## src/rtl/param_tensor_stream_source.sv

```systemverilog
// param_tensor_stream_source
// Streams a constant tensor (weights/biases) from an external synchronous ROM
// as PAR-element beats over valid/ready, REPEAT passes per frame. ROM reads
// are prefetched only when the output FIFO has a guaranteed free slot, which
// counts reads still in flight through the ROM pipeline.
// Optional build macro: PARAM_SRC_CONTINUOUS_EN -- once started, frames stream
// back-to-back forever (only rst returns to IDLE).
module param_tensor_stream_source #(
    parameter int DATA_WIDTH  = 16,
    parameter int PAR         = 4,
    parameter int DEPTH       = 8,
    parameter int REPEAT      = 4,
    parameter int ROM_LATENCY = 2,
    parameter int FIFO_DEPTH  = ROM_LATENCY + 2,
    // address width is kept at least 1 bit so DEPTH=1 still has a legal port
    localparam int AW = (DEPTH > 1) ? $clog2(DEPTH) : 1
) (
    input  logic                      clk,
    input  logic                      rst,
    input  logic                      start,
    output logic                      busy,
    output logic                      rom_en,
    output logic [AW-1:0]             rom_addr,
    input  logic [DATA_WIDTH*PAR-1:0] rom_data,
    output logic [DATA_WIDTH*PAR-1:0] data_out,
    output logic                      data_out_valid,
    input  logic                      data_out_ready,
    output logic                      data_out_last
);

    localparam int TOTAL = DEPTH * REPEAT;
    localparam int BW    = DATA_WIDTH * PAR;
    localparam int PSW   = (REPEAT > 1) ? $clog2(REPEAT) : 1;
    localparam int OW    = (TOTAL > 1) ? $clog2(TOTAL) : 1;
    localparam int FPW   = (FIFO_DEPTH > 1) ? $clog2(FIFO_DEPTH) : 1;
    localparam int CW    = $clog2(FIFO_DEPTH + ROM_LATENCY + 1);

    localparam logic [AW-1:0]  ADDR_LAST = AW'(DEPTH - 1);
    localparam logic [PSW-1:0] PASS_LAST = PSW'(REPEAT - 1);
    localparam logic [OW-1:0]  BEAT_LAST = OW'(TOTAL - 1);
    localparam logic [FPW-1:0] PTR_LAST  = FPW'(FIFO_DEPTH - 1);

    typedef enum logic {IDLE, RUN} state_t;

    state_t                 state;
    logic [AW-1:0]          addr;
    logic [PSW-1:0]         pass;
    logic                   issue_done;
    logic [ROM_LATENCY-1:0] trk;
    logic [BW-1:0]          mem [FIFO_DEPTH];
    logic [FPW-1:0]         wr_ptr;
    logic [FPW-1:0]         rd_ptr;
    logic [CW-1:0]          count;
    logic [CW-1:0]          inflight;
    logic [OW-1:0]          out_cnt;
    logic                   issue;
    logic                   push;
    logic                   pop;
    logic                   frame_end;

    // Reads still travelling through the ROM pipeline reserve FIFO space.
    always_comb begin
        inflight = '0;
        for (int unsigned i = 0; i < ROM_LATENCY; i++) begin
            inflight = inflight + CW'(trk[i]);
        end
    end

    // Issue, FIFO and handshake decodes; outputs depend on registers only.
    always_comb begin
        issue          = (state == RUN) && !issue_done &&
                         ((count + inflight) < CW'(FIFO_DEPTH));
        push           = trk[ROM_LATENCY-1];
        data_out_valid = (count != '0);
        pop            = data_out_valid && data_out_ready;
        frame_end      = pop && (out_cnt == BEAT_LAST);
        busy           = (state == RUN);
        rom_en         = issue;
        rom_addr       = addr;
        data_out       = data_out_valid ? mem[rd_ptr] : '0;
        data_out_last  = data_out_valid && (out_cnt == BEAT_LAST);
    end

    // Control FSM, address/pass sequencing, in-flight tracker and output FIFO.
    always_ff @(posedge clk) begin
        if (rst) begin
            state      <= IDLE;
            addr       <= '0;
            pass       <= '0;
            issue_done <= 1'b0;
            trk        <= '0;
            wr_ptr     <= '0;
            rd_ptr     <= '0;
            count      <= '0;
            out_cnt    <= '0;
        end else begin
            case (state)
                IDLE: if (start) state <= RUN;
                RUN: begin
`ifndef PARAM_SRC_CONTINUOUS_EN
                    if (frame_end) begin
                        state      <= IDLE;
                        issue_done <= 1'b0;
                    end
`endif
                end
                default: state <= IDLE;
            endcase

            trk[0] <= issue;
            for (int unsigned i = 1; i < ROM_LATENCY; i++) begin
                trk[i] <= trk[i-1];
            end

            if (issue) begin
                if (addr == ADDR_LAST) begin
                    addr <= '0;
                    if (pass == PASS_LAST) begin
                        pass <= '0;
`ifndef PARAM_SRC_CONTINUOUS_EN
                        issue_done <= 1'b1;
`endif
                    end else begin
                        pass <= pass + 1'b1;
                    end
                end else begin
                    addr <= addr + 1'b1;
                end
            end

            if (push) begin
                mem[wr_ptr] <= rom_data;
                wr_ptr      <= (wr_ptr == PTR_LAST) ? '0 : wr_ptr + 1'b1;
            end
            if (pop) begin
                rd_ptr  <= (rd_ptr == PTR_LAST) ? '0 : rd_ptr + 1'b1;
                out_cnt <= (out_cnt == BEAT_LAST) ? '0 : out_cnt + 1'b1;
            end
            count <= count + CW'(push) - CW'(pop);
        end
    end

    // Credit accounting must keep FIFO plus pipeline within FIFO capacity.
    occupancy_bound: assert property (@(posedge clk) disable iff (rst)
        (count + inflight) <= CW'(FIFO_DEPTH));

endmodule

```

## config.mk

```make
export PLATFORM = ihp-sg13g2
export DESIGN_NAME = param_tensor_stream_source
export DESIGN_NICKNAME = d
export VERILOG_FILES = /design/src/rtl/param_tensor_stream_source.sv
export SDC_FILE = /design/constraint.sdc
export NUM_CORES = 1
export LEC_CHECK = 0
export BUFFER_PORTS_ARGS = -buffer_cell sg13g2_buf_2
export CAP_MARGIN = 20
export CELL_PAD_IN_SITES_DETAIL_PLACEMENT = 2
export CELL_PAD_IN_SITES_GLOBAL_PLACEMENT = 2
export CORE_ASPECT_RATIO = 0.75
export CORE_MARGIN = 20
export CORE_UTILIZATION = 41
export DETAILED_ROUTE_END_ITERATION = 8
export GPL_ROUTABILITY_DRIVEN = 0
export HOLD_SLACK_MARGIN = 0.06
export PLACE_DENSITY_LB_ADDON = 0.1
export SLEW_MARGIN = 20
export SYNTH_ARGS = -nofsm -noshare
export SYNTH_HDL_FRONTEND = slang
export SYNTH_SLANG_ARGS = --single-unit
export TNS_END_PERCENT = 100
```

## constraint.sdc

```tcl
create_clock -name clk -period 1 [get_ports clk]
set_clock_uncertainty 0.15 [all_clocks]
set_input_delay 0.05 -clock clk [delete_from_list [all_inputs] [get_ports clk]]
set_output_delay 0.05 -clock clk [all_outputs]
set_load 0.1 [all_outputs]
```

==> run summary, run 1 <==
Hold Path Sink: rom_addr[2]
Worst slew margin: 91.8%
R2R Setup Slk: -0.36 ns
CP max FO: 5
failing checks: negative setup slack
initial core utilization: 41.9%
crit path max-delay cell type: dfrbpq_2
Port Buffers: 138
drt first-iter violations: 246
WP data arrival: 1.20 ns
hold slack: 0.129 ns
max-fanout violation count: 0
sequential share of the synthesized area: 57.4%
# Taps: 0
slew of the pin with the lowest slew margin: 0.205 ns
first drt pass iteration count: 4
startpoint types: flop
initial antenna violation count: 0
die width: 318 um
post-route setup TNS: -101.85 ns
area grow syn2layout: 52.5%
Hold Crit Start: rst
CP endpoint kind: output pin
ant diodes: 0
worst hold path type: input pin to flop
Routed WL: 51900 um
status: finished with violations
warnings from Yosys: 1
CTS sink count: 279
clk root buf: buf_16
Top delay family on crit path: buffers and inverters
Chip Height: 249 um
largest net degree at the start of global routing: 9
Synth Instances: 829
worst-path cell chain: nor3_2 -> inv_4 -> buf_8 -> buf_16 -> buf_8 -> and2_2 -> buf_16
Required @ worst endpoint: 0.80 ns
Clock Tree Buf Depth: 3
Final setup viols: 343
io pins: 139
Syn Area/Cell: 28.7 sq um
Worst-path clk slew: 0.03 ns
total congestion overflow: 0
Tcrit/Tclk final: 140%
DR vias: 8224
worst setup margin: -0.402 ns
TritonCTS Buffers: 44
Final Core Density: 64.0%
FF+latch area: 13700 sq um
Synth top area share: 57.4%
WP buf/inv: 5
Setup CP Type: flop to output pin
reg2reg start: count[0]
delay of the slowest cell on the worst path: 0.20 ns
cell taking the most area after synthesis: dfrbpq_1
leak pwr: 1710 nW
fin. max-slew vios: 0
largest cells by area after synthesis: dfrbpq_1 57%, mux2_1 20%, mux4_1 10%
fraction of layout cells with a size suffix above 1: 28.3%
# Max-Cap Violations: 0
layout net count: 1544
CTS tree: built
Max Freq: 713 MHz
first-pass GRT wire length: 77400 um
vias in the first global route: 9775
fin crit period: 1.40 ns
grt peak-use layer: Metal2
post-synthesis cell area: 23800 sq um
Clk Latency, worst-skew pair: 0.27 ns
Yosys cell types: 34
GR Util Metal4: 0.0379%
antenna-violating nets left: 0
Max IR drop VDD: 24.7 mV
final hold vios: 0
Routed wire per std cell: 35.1 um
Core Area: 56700 sq um
PwrDens: 848 nW/um^2
#FFs+latches synth: 279
Metal3 usage: 13.3%
Metal2 Track Usage GR: 21.3%
multi-input combinational cell area: 8900 sq um
die area: 79100 sq um
Fill cells: 2646
num rows: 54
Total GRT Usage: 8.43%
unrepaired setup endpoints after global routing: true
hold path depth: 4
DR vias/cell: 5.56
drt drc: 0
H-tree levels: 3
dpl hpwl: 35400 um
worst r2r path cells: 9
-- cell usage in the layout, fill, tap and decap left out, drive strengths merged, types with 3 or more instances in the layout --
master / n
a21oi: 3
and2: 67
buf: 363
dfrbpq: 279
dlygate4sd3: 67
inv: 9
mux2: 266
mux4: 64
nand2: 4
nand2b: 5
nand3: 5
nor2: 23
nor2b: 7
nor3: 15
nor4: 3
o21ai: 6
tiehi: 279
xor2: 7
-- through the flow --
step | cells | instance area [sq um] | setup WS [ns] | power, mW
after detailed placement | 1319 | 30500 | -0.246 | 19.8
after global routing | 1480 | 36300 | -0.499 | 31.6
final | 1480 | 36300 | -0.402 | 30.8
after floorplan | 1107 | 26500 | -0.313 | 18.7
after global placement | 1319 | 30500 | -0.187 | 19.7
after CTS | 1471 | 35600 | -0.423 | 30.7
-- registers in the layout, indices dropped and copies added, names as in the netlist, named ones only --
register and cells:
busy 1, count 3, issue_done 1, mem 256, out_cnt 5, pass 2, rd_ptr 2, rom_addr 3
trk 2, wr_ptr 2
-- routing by layer --
| layer | up-vias | wire length (um) |
|---|---|---|
| Metal1 | 4334 | - |
| Metal2 | 3847 | 29600 |
| Metal3 | 43 | 21900 |
| Metal4 | 0 | 381 |
| Metal5 | - | 0 |
-- tightest hold or removal path: stages --
cell     delay, ns
buf_2         0.08
buf_1         0.20
nor2b_1       0.07
mux2_1        0.11
-- timing repair --
| item | 4_1_cts | 5_1_grt |
|---|---|---|
| endpoints found under the hold margin | 269 | 0 |
| resized for setup | 119 | 63 |
| setup buffers | 37 | 16 |
| hold buffers | 67 | 0 |
| cloned | 0 | 0 |
| endpoints found under the setup margin | 346 | 349 |
| pin swaps | 24 | 18 |
-- report_power, final --
group          switching (mW)  total (mW)  internal (mW)
registers               0.351        16.7           16.4
logic                    1.38        3.42           2.04
clock network            3.51        10.6           7.13
total                    5.25        30.8           25.5
-- how the worst max path moves through the flow --
stage / from / endpoint / slack, ns / cells after the start
final: count[0] / data_out[55] / -0.40 / 7
after global placement: trk[1] / mem[0][14] / -0.19 / 5
after CTS: flop / data_out[17] / -0.42 / 5
after global routing: flop / data_out[28] / -0.50 / 5
after detailed placement: trk[1] / mem[0][10] / -0.25 / 5
after floorplan: busy / rom_addr[0] / -0.31 / 5
-- layout make-up --
cell class              instances  area share (%)
clock buffers                  49            6.12
inverters                       8           0.140
repair buffers                381            25.9
multi-input cells             483            24.5
clock inverters                 1          0.0150
tie cells                     279            5.58
flip-flops and latches        279            37.7
-- cells by family (layout without fill, tap and decap cells) --
family	after synthesis	in the layout	synth area share [%]
compound gates	10	10	0.419
xor+xnor	9	9	0.549
flops	279	279	57.4
other cells	1	279	0.0305
buf+inv	66	439	5.84
mux	330	330	30.6
simple gates	134	134	5.15
-- cell usage after synthesis, drive strengths merged --
| library cell | n |
|---|---|
| dfrbpq | 279 |
| mux2 | 266 |
| and2 | 67 |
| mux4 | 64 |
| buf | 58 |
| nor2 | 23 |
| nor3 | 15 |
| inv | 8 |
| nor2b | 7 |
| xor2 | 7 |
| o21ai | 6 |
| nand2b | 5 |
| nand3 | 5 |
| nand2 | 4 |
| a21oi | 3 |
| nor4 | 3 |
| nand3b | 2 |
| nand4 | 2 |
| xnor2 | 2 |
| a21o | 1 |
| or3 | 1 |
| tiehi | 1 |
No activity file was read; power rests on OpenSTA's default activity.
==> inputs of run 2 (changes only) <==
Settings changed: CORE_ASPECT_RATIO 0.75 to unset.
==> run 2 against run 1 <==
Compared with the run above: the flow still finishes with violations (negative setup slack); sequential share of layout area rose by 0.64 points; worst hold slack worse by 0.0042 ns; wire length is 6.1% lower; final cell count is 0.95% lower; utilization decreased by 1.6 points; highest routed layer unchanged; global-route usage fell by 0.45 points; largest power group unchanged; sequential power hardly changed; via count shrank 3.1%; sequential cell count stayed put; die area is 0.26% lower.
==> run summary, run 2 (synthesis results as in run 1) <==
status: finished with violations
failing checks: negative setup slack
Placed Instances: 1320
area grow syn2layout: 50.0%
final hold vios: 0
antenna-violating nets left: 0
Routed WL: 48700 um
delay of the slowest cell on the worst path: 0.26 ns
Worst slew margin: 92.3%
worst hold path type: input pin to flop
die area: 78900 sq um
crit path max-delay cell type: mux4_1
Worst-path clk slew: 0.03 ns
commonest non-fill, non-tap cell in the layout: tiehi
H-tree levels: 3
max-fanout violation count: 0
io pins: 139
startpoint types: flop
clk root buf: buf_8
DR vias/cell: 5.44
Critical Path Most Common Cell: buf_16
Max Freq: 713 MHz
Biggest register: mem
TritonCTS Buffers: 44
CP endpoint kind: output pin
Max IR drop VDD: 16.1 mV
WP data arrival: 1.20 ns
slew of the pin with the lowest slew margin: 0.192 ns
initial antenna violation count: 0
drt first-iter violations: 310
vias in the first global route: 9384
PwrDens: 838 nW/um^2
ant diodes: 0
CTS sink count: 279
# Max-Cap Violations: 0
die width: 281 um
fraction of layout cells with a size suffix above 1: 28.9%
Core Area: 57300 sq um
Tcrit/Tclk final: 140%
Total GRT Usage: 7.99%
WP buf/inv: 3
Required @ worst endpoint: 0.80 ns
worst-path cell chain: buf_8 -> buf_16 -> mux4_1 -> and2_2 -> buf_16
drt drc: 0
Clk Latency, worst-skew pair: 0.31 ns
largest net degree at the start of global routing: 9
leak pwr: 1760 nW
worst setup margin: -0.403 ns
post-route insts no fill: 1466
Setup CP Type: flop to output pin
Clock Tree Buf Depth: 3
total congestion overflow: 0
# Taps: 0
CTS tree: built
fin crit period: 1.40 ns
dpl hpwl: 34300 um
Final setup viols: 342
unrepaired setup endpoints after global routing: true
Chip Height: 281 um
commonest cells after routing, fill and taps aside: 279 x tiehi, 267 x dfrbpq_1, 261 x mux2_1, 159 x buf_16, 87 x buf_2
num rows: 63
max reg flops: 256
Metal3 WL: 19300 um
first drt pass iteration count: 4
layout net count: 1530
Routed wire per std cell: 33.2 um
initial core utilization: 41.5%
fin. max-slew vios: 0
Top delay family on crit path: buffers and inverters
DR vias: 7972
Metal4 WL post-DR: 255 um
first-pass GRT wire length: 73700 um
Port Buffers: 138
CP max FO: 7
WL Metal2: 29100 um
post-route setup TNS: -74.86 ns
biggest regs: mem: 256 flops, out_cnt: 5 flops
## run 2: cell types whose count changed in the layout (fill, tap and decap cells not counted), sizes merged
cell / delta
buf: -14
## run 2: cell type report
cell class              count  area, sq um
inverters                   8         52.6
repair buffers            367         8960
tie cells                 279         2020
clock inverters             1         5.44
fillers                  2748        21600
flip-flops and latches    279        13700
multi-input cells         483         8930
clock buffers              49         2030
## run 2: timing repair
| item | in CTS | in global routing |
|---|---|---|
| cloned | 0 | 0 |
| setup buffers | 20 | 20 |
| pin swaps | 23 | 21 |
| hold buffers | 67 | 0 |
| endpoints found under the setup margin | 347 | 348 |
| gates resized for setup | 104 | 56 |
| endpoints found under the hold margin | 272 | 0 |
## run 2: stage by stage
step	utilization, %	hold slack (ns)	worst slack [ns]	power, mW	instance area, sq um
2_1_floorplan	-	0.0169	-0.313	18.7	26500
3_3_place_gp	53.5	0.0877	-0.179	19.7	30600
3_5_place_dp	53.5	0.105	-0.200	19.8	30600
4_1_cts	61.5	0.112	-0.450	29.9	35200
5_1_grt	62.3	0.105	-0.494	30.7	35700
6_report	62.3	0.125	-0.403	29.9	35700
## run 2: routing by layer
metal	GRT usage [%]	share of wire (%)
Metal5	0	0
Metal4	0.0813	0.52
Metal3	11.6	40
Metal2	21.4	60
## run 2: path summary, 6_finish.rpt
path	from	end	cells after the start	slack (ns)
min reg2reg	mem[3][21]	mem[3][21]	1	0.17
min	rst	mem[0][2]	5	0.12
max reg2reg	count[0]	pass[0]	7	-0.24
max	flop	data_out[0]	5	-0.40
## run 2: power by group
group	switching (mW)	internal [mW]
clock network	3.40	6.45
logic	1.33	2.03
registers	0.334	16.4
total	5.06	24.9
## run 2: worst min-delay path: cells and delay by family
kind | cells | cell delay (ns)
mux | 1 | 0.10
simple gates | 2 | 0.17
buf+inv | 2 | 0.19
==> inputs of run 3 (changes only) <==
Settings changed: CORE_ASPECT_RATIO set to 1.25.
==> run 3 against run 2 <==
Compared with the run above: the flow still finishes with violations (negative setup slack); final cell count is 1.4% higher; combinational power grew 3%; first-iteration DRC count fell by 15%; worst hold slack gained 0.0083 ns; power grew 0.31%.
==> run summary, run 3 (synthesis results as in run 1) <==
Chip Height: 309 um
CTS sink count: 279
fin crit period: 1.47 ns
# Max-Cap Violations: 0
fin. max-slew vios: 0
WP data arrival: 1.27 ns
Worst-path clk slew: 0.03 ns
Required @ worst endpoint: 0.80 ns
Worst slew margin: 90.9%
Core Area: 56900 sq um
Final setup viols: 343
Routed WL: 49800 um
antenna-violating nets left: 0
failing checks: negative setup slack
Max Freq: 679 MHz
drt first-iter violations: 263
P_sw: 5.08 mW
# Taps: 0
worst setup margin: -0.473 ns
Int Pwr: 24.9 mW
Clk Latency, worst-skew pair: 0.31 ns
final hold vios: 0
Biggest register: mem
first drt pass iteration count: 4
Tcrit/Tclk final: 147%
clk root buf: buf_8
dpl hpwl: 35000 um
Clock Power Share: 32.8%
fraction of layout cells with a size suffix above 1: 28.7%
PwrDens: 827 nW/um^2
area grow syn2layout: 52.5%
io pins: 139
unrepaired setup endpoints after global routing: true
biggest regs: mem: 256 flops, out_cnt: 5 flops
Fill cells: 2689
layout net count: 1550
Placed Instances: 1324
max reg flops: 256
slew of the pin with the lowest slew margin: 0.228 ns
Comb power frac: 11.5%
die width: 255 um
drt drc: 0
R2R Setup Slk: -0.31 ns
TritonCTS Buffers: 44
CP max FO: 8
worst hold path type: input pin to flop
startpoint types: flop
initial core utilization: 41.8%
initial antenna violation count: 1
DR vias/cell: 5.44
Sw Ratio: 16.9%
num rows: 70
vias in the first global route: 9612
Clock Tree Buf Depth: 3
leak pwr: 1710 nW
Total Power: 30.0 mW
Setup CP Type: flop to output pin
max-fanout violation count: 0
Seq pwr share: 55.7%
Max IR drop VDD: 74.3 mV
post-route insts no fill: 1487
largest net degree at the start of global routing: 9
Port Buffers: 138
CP endpoint kind: output pin
DR vias: 8091
total congestion overflow: 0
die area: 79000 sq um
status: finished with violations
CTS tree: built
Routed wire per std cell: 33.5 um
Total GRT Usage: 8.23%
commonest cells after routing, fill and taps aside: 279 x tiehi, 269 x dfrbpq_1, 261 x mux2_1, 173 x buf_16, 87 x buf_2
commonest non-fill, non-tap cell in the layout: tiehi
H-tree levels: 3
first-pass GRT wire length: 74600 um
[run 3: cell count changes in the layout (fill, tap and decap cells not counted), moves of 2 or more]
cell      delta
buf_4        +2
buf_1        +8
nor3_1       +4
dfrbpq_1     +2
buf_8        -4
nor3_2       -4
dfrbpq_2     -2
buf_16      +14
[run 3: power groups by stage]
stage	Sequential [mW]	Clock [mW]	Combinational [mW]
after floorplan	16.7	0	1.98
after global placement	16.8	0	2.94
after detailed placement	16.8	0	2.97
after CTS	16.7	9.96	3.38
after global routing	16.8	10.4	3.65
final	16.7	9.85	3.45
[run 3: layer usage]
metal | up-vias | part of all wire (%) | global-route usage [%] | wire length, um
Metal1 | 4358 | - | - | -
Metal2 | 3711 | 60 | 21.8 | 29600
Metal3 | 22 | 40 | 12.2 | 20000
Metal4 | 0 | 0.27 | 0 | 134
Metal5 | - | 0 | 0 | 0
[run 3: path summary, 6_finish.rpt]
| check | from | cells after the start | to |
|---|---|---|---|
| min | rst | 5 | mem[0][33] |
| max | flop | 6 | data_out[32] |
| max reg2reg | trk[1] | 7 | mem[3][7] |
| min reg2reg | mem[2][53] | 1 | mem[2][53] |
[run 3: through the flow]
| step | TNS [ns] | setup slack (ns) | cell area [sq um] | hold slack (ns) | util [%] |
|---|---|---|---|---|---|
| finish | -96.20 | -0.473 | 36300 | 0.133 | 63.8 |
| global route | -116.62 | -0.555 | 36300 | 0.135 | 63.7 |
| CTS | -90.81 | -0.488 | 36000 | 0.100 | 63.3 |
| detailed placement | -55.68 | -0.233 | 30700 | 0.103 | 53.9 |
| global placement | -49.17 | -0.218 | 30700 | 0.0981 | 53.9 |
| floorplan | -30.28 | -0.313 | 26500 | 0.0169 | - |
[run 3: cell type report]
type	count	area, sq um	share of cell area (%)
inverter	8	50.8	0.140
antenna	1	5.44	0.0150
sequential	279	13700	37.7
clock inverter	1	5.44	0.0150
tie	279	2020	5.58
multi-input combinational	483	8890	24.5
clock buffer	49	2030	5.59
timing repair buffer	387	9590	26.4
[run 3: repair_timing]
| item | in CTS | in global routing |
|---|---|---|
| resized for setup | 145 | 42 |
| cloned | 0 | 0 |
| setup endpoints to repair | 347 | 349 |
| pin swaps | 66 | 16 |
| hold buffers | 67 | 0 |
| hold endpoints to repair | 272 | 0 |
| setup buffers | 40 | 16 |
[run 3: critical path, cell delays in order (launching register included)]
cell	delay, ns
dfrbpq_2	0.21
buf_8	0.10
buf_16	0.09
buf_2	0.08
mux4_1	0.25
and2_2	0.12
buf_16	0.09
